--- config.mk ---
export PLATFORM = asap7
export DESIGN_NAME = pll_seq_ctrl
export DESIGN_NICKNAME = d
export VERILOG_FILES = /design/src/rtl/pll_seq_pkg.sv /design/src/rtl/pll_seq_wdog.sv /design/src/rtl/pll_seq_ctrl.sv
export SDC_FILE = /design/constraint.sdc
export NUM_CORES = 1
export LEC_CHECK = 0
export BUFFER_PORTS_ARGS = -buffer_cell BUFx2_ASAP7_75t_R
export CORE_UTILIZATION = 50
export CORNER = TC
export CTS_CLUSTER_DIAMETER = 20
export DETAILED_ROUTE_END_ITERATION = 12
export PLACE_DENSITY_LB_ADDON = 0.12
export SLEW_MARGIN = 40
export SYNTH_ARGS = -nofsm -noshare
export SYNTH_HDL_FRONTEND = slang
export SYNTH_SLANG_ARGS = --single-unit
--- constraint.sdc ---
# times in ps, capacitances in fF
create_clock -name clk -period 300 [get_ports clk]
set_clock_uncertainty 5 [all_clocks]
set_input_delay 15 -clock clk [delete_from_list [all_inputs] [get_ports clk]]
set_output_delay 15 -clock clk [all_outputs]
set_load 2 [all_outputs]
--- src/rtl/pll_seq_pkg.sv ---
// Shared types and constants for the carrier-recovery PLL sequencer.
package pll_seq_pkg;

    localparam int unsigned WDOG_W       = 8;
    localparam int unsigned LOOP_W       = 4;
    localparam int unsigned LOOP_LAT_DEF = 2;
    localparam int unsigned TIMEOUT_DEF  = 63;
    localparam int unsigned CNT_W_DEF    = 16;

    typedef enum logic [2:0] {
        S_IDLE = 3'd0,
        S_LAT  = 3'd1,
        S_VEC  = 3'd2,
        S_ROT  = 3'd3,
        S_LOOP = 3'd4,
        S_OUT  = 3'd5
    } state_t;

    // Datapath strobes; at most one field is set in any cycle.
    typedef struct packed {
        logic lat_en;
        logic ce_vec;
        logic ce_rot;
        logic loop_start;
        logic phi_we;
    } strobe_t;

    // States in which the sequencer waits on a CORDIC ready pulse.
    function automatic logic is_wait_state(input state_t s);
        return (s == S_VEC) || (s == S_ROT);
    endfunction

endpackage

--- src/rtl/pll_seq_wdog.sv ---
// Wait-state watchdog: counts cycles spent in a CORDIC wait state and flags
// the cycle in which the TIMEOUT-th wait cycle is reached.
module pll_seq_wdog
    import pll_seq_pkg::*;
#(
    parameter int unsigned TIMEOUT = TIMEOUT_DEF
) (
    input  logic clk,
    input  logic rst,
    input  logic clr,
    input  logic run,
    output logic expired_c
);

    logic [WDOG_W-1:0] wait_cnt;

    // Count of wait cycles already completed before the current one.
    always_ff @(posedge clk) begin
        if (rst) begin
            wait_cnt <= '0;
        end else if (clr) begin
            wait_cnt <= '0;
        end else if (run && !expired_c) begin
            wait_cnt <= wait_cnt + WDOG_W'(1);
        end
    end

    assign expired_c = run && (wait_cnt == WDOG_W'(TIMEOUT - 1));

endmodule

--- src/rtl/pll_seq_ctrl.sv ---
// pll_seq_ctrl: sequences latch -> vectoring CORDIC -> rotation CORDIC ->
// loop filter for one I/Q sample per handshake and owns the phi feedback
// write enable. Optional watchdog on the CORDIC waits: define PLL_SEQ_WDOG_EN.
module pll_seq_ctrl
    import pll_seq_pkg::*;
#(
    parameter int unsigned LOOP_LAT = LOOP_LAT_DEF,
    parameter int unsigned TIMEOUT  = TIMEOUT_DEF,
    parameter int unsigned CNT_W    = CNT_W_DEF
) (
    input  logic             clk,
    input  logic             rst,
    input  logic             in_valid,
    output logic             in_ready,
    output logic             lat_en,
    output logic             ce_vec,
    input  logic             ready_vec,
    output logic             ce_rot,
    input  logic             ready_rot,
    output logic             loop_start,
    output logic             phi_we,
    output logic             out_valid,
    input  logic             out_ready,
    output logic             busy,
    output logic [CNT_W-1:0] sample_cnt,
    output logic             err_spur,
    output logic             err_timeout
);

    // Elaboration-time parameter range guards.
    if (LOOP_LAT < 1 || LOOP_LAT > 15) begin : g_bad_loop_lat
        $error("pll_seq_ctrl: LOOP_LAT must be 1..15");
    end
    if (TIMEOUT < 1 || TIMEOUT > 255) begin : g_bad_timeout
        $error("pll_seq_ctrl: TIMEOUT must be 1..255");
    end

    state_t             state, state_nxt;
    strobe_t            strb, strb_nxt;
    logic [LOOP_W-1:0]  loop_cnt, loop_cnt_nxt;
    logic [CNT_W-1:0]   cnt_nxt;
    logic               err_spur_nxt;

`ifdef PLL_SEQ_WDOG_EN
    logic               wdog_expired_c;
    logic               err_timeout_nxt;

    // Watchdog restarts whenever a CORDIC stage is started.
    pll_seq_wdog #(
        .TIMEOUT (TIMEOUT)
    ) u_wdog (
        .clk       (clk),
        .rst       (rst),
        .clr       (strb_nxt.ce_vec | strb_nxt.ce_rot),
        .run       (is_wait_state(state)),
        .expired_c (wdog_expired_c)
    );
`endif

    assign lat_en     = strb.lat_en;
    assign ce_vec     = strb.ce_vec;
    assign ce_rot     = strb.ce_rot;
    assign loop_start = strb.loop_start;
    assign phi_we     = strb.phi_we;

    // Next state, next strobes and sticky error flags.
    always_comb begin
        state_nxt    = state;
        strb_nxt     = '0;
        loop_cnt_nxt = loop_cnt;
        cnt_nxt      = sample_cnt;
        err_spur_nxt = err_spur;
`ifdef PLL_SEQ_WDOG_EN
        err_timeout_nxt = err_timeout;
`endif

        // A ready is only honoured in its own wait state after the start cycle.
        if (ready_vec && !(state == S_VEC && !strb.ce_vec)) begin
            err_spur_nxt = 1'b1;
        end
        if (ready_rot && !(state == S_ROT && !strb.ce_rot)) begin
            err_spur_nxt = 1'b1;
        end

        case (state)
            S_IDLE: begin
                if (in_valid) begin
                    state_nxt       = S_LAT;
                    strb_nxt.lat_en = 1'b1;
                end
            end
            S_LAT: begin
                state_nxt       = S_VEC;
                strb_nxt.ce_vec = 1'b1;
            end
            S_VEC: begin
                if (ready_vec && !strb.ce_vec) begin
                    state_nxt       = S_ROT;
                    strb_nxt.ce_rot = 1'b1;
                end
`ifdef PLL_SEQ_WDOG_EN
                else if (wdog_expired_c) begin
                    state_nxt       = S_IDLE;
                    err_timeout_nxt = 1'b1;
                end
`endif
            end
            S_ROT: begin
                if (ready_rot && !strb.ce_rot) begin
                    state_nxt           = S_LOOP;
                    strb_nxt.loop_start = 1'b1;
                    loop_cnt_nxt        = LOOP_W'(LOOP_LAT - 1);
                end
`ifdef PLL_SEQ_WDOG_EN
                else if (wdog_expired_c) begin
                    state_nxt       = S_IDLE;
                    err_timeout_nxt = 1'b1;
                end
`endif
            end
            S_LOOP: begin
                if (strb.phi_we) begin
                    state_nxt = S_OUT;
                end else if (loop_cnt == '0) begin
                    strb_nxt.phi_we = 1'b1;
                end else begin
                    loop_cnt_nxt = loop_cnt - LOOP_W'(1);
                end
            end
            S_OUT: begin
                if (out_ready) begin
                    state_nxt = S_IDLE;
                    cnt_nxt   = sample_cnt + CNT_W'(1);
                end
            end
            default: begin
                state_nxt = S_IDLE;
            end
        endcase
    end

    // State, strobe and status registers.
    always_ff @(posedge clk) begin
        if (rst) begin
            state      <= S_IDLE;
            strb       <= '0;
            loop_cnt   <= '0;
            sample_cnt <= '0;
            err_spur   <= 1'b0;
            in_ready   <= 1'b1;
            busy       <= 1'b0;
            out_valid  <= 1'b0;
        end else begin
            state      <= state_nxt;
            strb       <= strb_nxt;
            loop_cnt   <= loop_cnt_nxt;
            sample_cnt <= cnt_nxt;
            err_spur   <= err_spur_nxt;
            in_ready   <= (state_nxt == S_IDLE);
            busy       <= (state_nxt != S_IDLE);
            out_valid  <= (state_nxt == S_OUT);
        end
    end

`ifdef PLL_SEQ_WDOG_EN
    // Sticky watchdog abort flag.
    always_ff @(posedge clk) begin
        if (rst) begin
            err_timeout <= 1'b0;
        end else begin
            err_timeout <= err_timeout_nxt;
        end
    end
`else
    assign err_timeout = 1'b0;
`endif

endmodule

After elaboration in Yosys (flattened, before gate mapping)
Index checks and enable logic that the tools add are counted.
{"block": "classes", "addsub": 2, "eq_ne": 9, "mux": 17, "bitwise": 4, "n_reduce_logical": 22}
{"operator": "3-bit case mux with 6 select lines", "n": 1}
{"operator": "16-bit by 1-bit adder with 16-bit output (second input constant)", "n": 1}
{"operator": "3-bit 2-to-1 mux", "n": 5}
{"operator": "4-bit 2-to-1 mux", "n": 3}
{"operator": "3-bit == test (second input constant)", "n": 3}
{"operator": "4-bit case mux with 2 select lines", "n": 1}
{"operator": "1-bit 2-to-1 mux", "n": 7}
{"operator": "3-bit by 2-bit == test with 1-bit output (second input constant)", "n": 2}
{"operator": "1-bit logical AND", "n": 6}
{"operator": "3-bit zero test", "n": 2}
{"operator": "2-bit OR reduction", "n": 3}
{"operator": "1-bit zero test", "n": 4}
{"operator": "4-bit zero test", "n": 1}
{"operator": "2-bit inequality test (second input constant)", "n": 2}
{"operator": "1-bit inverter", "n": 4}
{"operator": "4-bit AND reduction", "n": 1}
{"operator": "2-bit nonzero test", "n": 2}
{"operator": "4-bit by 1-bit subtractor with 4-bit output (second input constant)", "n": 1}
{"operator": "3-bit by 1-bit == test with 1-bit output (second input constant)", "n": 1}
{"operator": "3-bit nonzero test", "n": 1}
{"operator": "3-bit OR reduction", "n": 1}
{"operator": "2-bit by 1-bit inequality test with 1-bit output (second input constant)", "n": 1}
{"operator": "2-bit AND reduction", "n": 1}
{"block": "word_totals", "regBits": 32, "in_bits": 6, "out_inout_bits": 26, "word_cells": 66}

Depth between registers and ports, before layout
Gate-level depths: netlist (run 1).
{"block": "logic_depth", "ltp_word": 6, "depth_mapped": 6, "mapped_depth_nobuf": 4}

Least setup slack after synthesis (run 1)
Ideal clock, no wire load.
{"block": "synth_path", "kind": "reg-to-reg", "start": "reg sample_cnt[7]", "end": "reg sample_cnt[12]", "setup_time_ps": 21.3, "t_arrival_ps": 242.2, "required_time_ps": 273.7, "slack_ps": 31.5, "path_stages_with_launch": 5, "n_path_buf": 0, "period_less_slack_ps": 268.5, "cell_sequence": "DFFHQNx1 -> OR4x1 -> OR4x1 -> OR5x1 -> OAI21x1"}
{"block": "synth_between", "elab_chain_cells": 1}
{"item": "start, declared", "line_no": "pll_seq_ctrl.sv:25", "text": "output logic [CNT_W-1:0] sample_cnt,"}
{"item": "start signal, assigned", "line_no": "pll_seq_ctrl.sv:157", "text": "sample_cnt <= cnt_nxt;"}
{"item": "16-bit by 1-bit adder with 16-bit output", "line_no": "pll_seq_ctrl.sv:133", "text": "cnt_nxt = sample_cnt + CNT_W'(1);"}
Every way passes these cells.
A chain may end at the register's enable or synchronous reset.

Final worst setup path (run 1)
{"block": "layout_path", "start": "reg sample_cnt[1]", "end": "reg sample_cnt[12]"}
Same word-level chain as after synthesis.

==> results of run 1 <==
worst max-delay path by stage:
stage	startpoint	to	slack [ps]	cells after the start
2_1_floorplan	sample_cnt[7]	sample_cnt[12]	31	4
3_3_place_gp	sample_cnt[1]	sample_cnt[12]	32	4
3_5_place_dp	sample_cnt[1]	sample_cnt[12]	26	4
4_1_cts	sample_cnt[1]	sample_cnt[12]	23	4
5_1_grt	sample_cnt[1]	sample_cnt[12]	17	4
6_report	sample_cnt[1]	sample_cnt[12]	25	4
sequential cells by signal, indices dropped and copies added, names as in the netlist:
name and cells:
busy 1, err_spur 1, state 3, in_ready 1
ce_vec 1, sample_cnt 16, phi_we 1, loop_start 1
out_valid 1, ce_rot 1, lat_en 1, loop_cnt 4
cell families (layout without fill, tap and decap cells):
group / count (synthesis) / count (layout)
simple gates: 82 / 82
xor+xnor: 1 / 1
other cells: 1 / 1
compound gates: 31 / 31
buf+inv: 47 / 87
flops: 32 / 32
synth_stat cells:
cell type,number
OA21x2,6
OA211x2,4
DFFHQNx1,32
NAND3x1,1
AO222x2,1
OAI21x1,3
INVx1,35
TIELOx1,1
AO21x1,8
AO211x2,1
NOR2x1,11
OR2x2,5
AOI22x1,1
AND4x1,9
OR3x1,7
BUFx3,1
AOI211x1,1
OAI22x1,2
OA31x2,1
AND2x2,5
AOI21x1,2
AND3x1,8
AND5x1,8
OR4x1,14
NAND2x1,5
AO31x2,1
BUFx2,11
NOR3x1,3
OR5x1,6
XNOR2x2,1
metal layers:
metal	track usage, %	wire length, um
M3	16.60	248
M6	0	0
M5	2.308	12
M2	14.56	167
M4	3.463	37
M7	0	0
cell usage in the layout (no fill, tap or decap), types with 2 or more instances in the layout:
| cell type | count |
|---|---|
| AND2x2 | 5 |
| AND3x1 | 8 |
| AND4x1 | 9 |
| AND5x1 | 8 |
| AO21x1 | 8 |
| AOI21x1 | 2 |
| BUFx2 | 41 |
| BUFx24 | 2 |
| BUFx3 | 8 |
| DFFHQNx1 | 32 |
| INVx1 | 35 |
| NAND2x1 | 5 |
| NOR2x1 | 11 |
| NOR3x1 | 3 |
| OA211x2 | 4 |
| OA21x2 | 6 |
| OAI21x1 | 3 |
| OAI22x1 | 2 |
| OR2x2 | 5 |
| OR3x1 | 7 |
| OR4x1 | 14 |
| OR5x1 | 6 |
through the flow:
| stage | setup WS, ps | power [uW] |
|---|---|---|
| 3_3_place_gp | 31.81 | 166.7 |
| 2_1_floorplan | 31.45 | 160.7 |
| 6_report | 25.50 | 298.7 |
| 4_1_cts | 23.20 | 299.2 |
| 3_5_place_dp | 26.35 | 167.1 |
| 5_1_grt | 17.07 | 304.5 |
power groups by stage:
stage               clock [uW]  combinational, uW  sequential, uW
floorplan                    0               22.1             139
global placement             0               28.4             138
detailed placement           0               28.7             138
CTS                        136               30.1             133
global route               140               31.5             133
finish                     136               29.9             133
cell type report:
class	count	area (um^2)	share of cell area (%)
Clock buffer	7	1.239	4.239
Clock inverter	1	0.1021	0.3491
Inverter	35	1.531	5.237
Multi-Input combinational cell	114	12.20	41.75
Sequential cell	32	9.331	31.92
Tap cell	50	1.458	4.988
Tie cell	1	0.04374	0.1496
Timing Repair Buffer	44	3.324	11.37
worst reg2reg max path, delay by kind of cell, from the launching register on:
family,cells,stage delay [ps]
flip-flops,1,72
AND/OR/NAND/NOR,3,175
AO/OA/AOI/OAI,1,11
what timing repair did:
action,in CTS,in global routing
setup buffers,0,0
hold endpoints to repair,7,0
hold buffers,6,0
==> run metrics, run 1 <==
final cell count without fillers=284; CP Capture Type=flip-flop; FF-to-FF path depth=4; GR Util All Layers=7.623%; Max clock buf depth=2; Mean Syn Cell Area=0.1237 um^2; Crit Reg-Reg Startpoint=sample_cnt[1]; Core Area=46.29 um^2; # H-tree levels=2; crit path DAT=310 ps; Simple-Gate Fraction of Synth Area=34.20%; IO Count=32; crit path time final=274.5 ps; Antenna Nets Post-Route=0; final net count=239; combinational power share=10.0%; hold crit path type=in -> reg; Buffers on Ports=30; drt drc=0; Largest stage delay, worst path=72 ps; Inst Count DP=270; Mapped Cells=194; max frequency=3643 MHz; switch share=23.49%; routed vias=1849; DP Area=27.45 um^2; worst-path cell chain=OR4x1 -> OR5x1 -> OR5x1 -> OAI21x1; row count=25; Filler cells=267; WP buf/inv=0; Relative slew margins=62.62%; antenna cells=0; vias in the first global route=1817; worst skew pair latency=54 ps; cell taking the most area after synthesis=DFFHQNx1; Crit Reg-Reg Endpoint=sample_cnt[12]; starting density of the core=51.84%; hold path cells=4; max-cap viol count=0; crit path max-delay cell type=DFFHQNx1; CTS tree=done; routed vias/inst=6.511; Mapped Nets=200; share of the synthesized area in the top cell type=38.88%; kind of critical path=reg -> reg; CP dominant cell by count=OR5x1; Seq/Total Area, Yosys=38.88%; Layout area overhead=21.81%; average wire per standard cell=1.637 um; DRT iter0 DRCs=21; final wirelength=465 um; WHS=5.441 ps; element type at the critical path start=flip-flop; LEAKAGE=0.02684 uW; number of gates resized after cts=0; Num CTS Buffers=5; full die area=79.71 um^2; Worst EP required=336 ps; fin area=29.23 um^2; Placer Congestion=0.5062; Unique masters post-synth=30; cell-internal power=228.5 uW; adder-cell share of the synthesized area=0%; final period utilization=91.50%; largest family of logic cells by synthesized area=simple AND/OR/NAND/NOR gates; status=complete, no violations; # setup viols final=0; detailed-placement wirelength estimate=343 um; Slew Limit Fails=0; critical path's top delay family=simple AND/OR/NAND/NOR gates; r2r setup slk=25 ps; Hold Crit Start=ready_vec; Fin. Hold Viols=0; GRT overflow=0; hold endpoint=ce_rot; clock share of power=45.6%; pwr/cell area=10220 nW/um^2; sequential share of power=44.4%; fraction of layout cells with a size suffix above 1=32.91%; NetSw=70.16 uW; IR drop worst, VDD=0.003284 V; largest net degree at the start of global routing=19; clock root cell=BUFx2; DIE HEIGHT=8.928 um; DIE WIDTH=8.928 um; first-pass GRT wire length=766 um; actual slew at the worst max-slew pin=119.6 ps; clock sink count=32; #FFs+latches synth=32; xor/xnor share of the synthesized area=0.6683%; detailed-router iteration count before antenna repair=2; top post-synthesis cells by area=DFFHQNx1, INVx1, OR4x1; Yosys Warn Count=1; largest fanout on the critical path=5; CTS clk-pin slew, worst paths=36 ps; area fraction in compound gates after synthesis=15.98%; Finished Core Util=63.15%; Mapped Area=24.00 um^2; RSZ-0062 raised after global routing=no; Final TNS setup=0 ps
Power figures use the tool's default switching activity.
==> inputs of run 2 (changes only) <==
Settings changed: CORE_UTILIZATION 50 to 35, CTS_CLUSTER_SIZE set to 24.
==> run metrics, run 2 (synthesis results as in run 1) <==
WP buf/inv=1 (+1); Placer Congestion=0.5053 (-0.18%); IR drop worst, VDD=0.001558 V (-53%); largest fanout on the critical path=12 (+7); RSZ-0062 raised after global routing=no; IO Count=32 (unchanged); routed vias/inst=6.402 (-1.7%); CTS clk-pin slew, worst paths=33 ps (-3 ps); commonest non-fill, non-tap cells in the layout=BUFx2, INVx1, DFFHQNx1, OR4x1, NOR2x1; final wirelength=493 um (+6.0%); Largest stage delay, worst path=83 ps (+11 ps); Power Total=238.9 uW (-20%); fraction of layout cells with a size suffix above 1=33.47% (+0.57 points); Top reg by flops=sample_cnt; pwr/cell area=8229 nW/um^2 (-19%); drt drc=0 (unchanged); commonest non-fill, non-tap cell in the layout=BUFx2; Crit Reg-Reg Endpoint=sample_cnt[10]; Final TNS setup=0 ps (unchanged); r2r setup slk=23 ps (-2 ps); average wire per standard cell=1.666 um (+1.7%); Fin. Hold Viols=0 (unchanged); element type at the critical path start=flip-flop; Crit path depth=4 (unchanged); GRT overflow=0 (unchanged); top flop regs=sample_cnt x16, loop_cnt x4, state x3; routed vias=1895 (+2.5%); antenna cells=0 (unchanged); CTS tree=done; GR Util All Layers=5.793% (-1.8 points); vias in the first global route=1753 (-3.5%); first-pass GRT wire length=814 um (+6.3%); Antenna Nets Post-Route=0 (unchanged); hold path cells=4 (unchanged); row count=30 (+20%); Relative slew margins=69.85% (+7.2 points); WHS=8.005 ps (+2.564 ps); # setup viols final=0 (unchanged); Worst EP required=336 ps (about the same); critical path's top delay family=simple AND/OR/NAND/NOR gates; CP dominant cell by count=AND5x1; LEAKAGE=0.02605 uW (-3.0%); Max clock buf depth=2 (unchanged); CP Capture Type=flip-flop; setup slack after layout=23.23 ps (-2.267 ps); actual slew at the worst max-slew pin=96.47 ps (-23.15 ps); hold crit path type=in -> reg; DIE HEIGHT=10.28 um (+15%); worst setup path startpoint=state[0]; crit path DAT=313 ps (+3 ps); worst-path cell chain=INVx1 -> AND5x1 -> AND5x1 -> OA21x2; max-cap viol count=0 (unchanged); final net count=241 (+0.84%); Largest register FFs=16 (unchanged); number of gates resized after cts=0 (unchanged); largest net degree at the start of global routing=21 (+2); dpl ws=27.35 ps (+0.9974 ps); hold endpoint=ce_rot; detailed-router iteration count before antenna repair=3 (+1); CTS Hold Bufs=6 (unchanged); clock root cell=BUFx2; DRT iter0 DRCs=46 (+120%); Buffers on Ports=30 (unchanged); Core Area=66.48 um^2 (+44%); crit path max-delay cell type=DFFHQNx1; Crit Reg-Reg Startpoint=state[0]; detailed-placement wirelength estimate=347.3 um (+1.3%); final period utilization=92.26% (+0.76 points); FF-to-FF path depth=4 (unchanged); clock sink count=32 (unchanged); Slew Limit Fails=0 (unchanged); full die area=105.7 um^2 (+33%); max frequency=3613 MHz (-0.82%); Hold Crit Start=ready_vec; starting density of the core=36.10% (-16 points); DIE WIDTH=10.28 um (+15%); kind of critical path=reg -> reg; # H-tree levels=2 (unchanged); crit path time final=276.8 ps (+2.267 ps); Layout area overhead=20.96%; post-CTS setup buffers=0 (unchanged); Num CTS Buffers=5 (unchanged); status=complete, no violations; worst skew pair latency=52 ps (-2 ps)
run 2: changes by cell type in the layout (fill, tap and decap cells not counted):
cell,change
INVx5,-1
BUFx4f,+2
INVx3,+1
BUFx3,+2
BUFx24,-2
run 2: layout make-up:
class | count | area, um^2
sequential | 32 | 9.331
clock inverter | 1 | 0.07290
tie | 1 | 0.04374
multi-input combinational | 114 | 12.20
clock buffer | 7 | 0.5978
fill | 377 | 37.46
inverter | 35 | 1.531
timing repair buffer | 46 | 3.499
tap | 60 | 1.750
run 2: worst reg2reg max path: cells and delay by family, from the launching register on:
family / cells / stage delay [ps]
AO/OA/AOI/OAI: 1 / 23
AND/OR/NAND/NOR: 2 / 132
buffers and inverters: 1 / 24
flip-flops: 1 / 83
run 2: metal layers:
layer	wire length, um	vias up	global-route usage [%]
M7	0	-	0
M6	0	0	0
M5	18	0	1.947
M4	30	23	2.021
M3	230	95	10.55
M2	214	1011	13.80
M1	-	766	-
run 2: power breakdown:
part | switching (uW) | leakage [uW] | internal, uW | total [uW]
clock network | 45.5 | 0.000691 | 30.4 | 75.9
logic | 16.8 | 0.0183 | 12.9 | 29.7
registers | 2.65 | 0.00705 | 131 | 133
run 2: worst max-delay path by stage:
| stage | endpoint | slack, ps |
|---|---|---|
| 4_1_cts | sample_cnt[12] | 24 |
| 3_5_place_dp | sample_cnt[12] | 27 |
| 2_1_floorplan | sample_cnt[12] | 31 |
| 6_report | sample_cnt[10] | 23 |
| 3_3_place_gp | sample_cnt[12] | 27 |
| 5_1_grt | sample_cnt[10] | 16 |
run 2: per-stage QoR:
stage | instance area [um^2] | util [%] | std cells
after detailed placement | 27.92 | 42.00 | 282
after floorplan | 24.00 | - | 194
final | 29.03 | 43.66 | 296
after global placement | 27.92 | 42.00 | 282
after CTS | 29.03 | 43.66 | 296
after global routing | 29.03 | 43.66 | 296
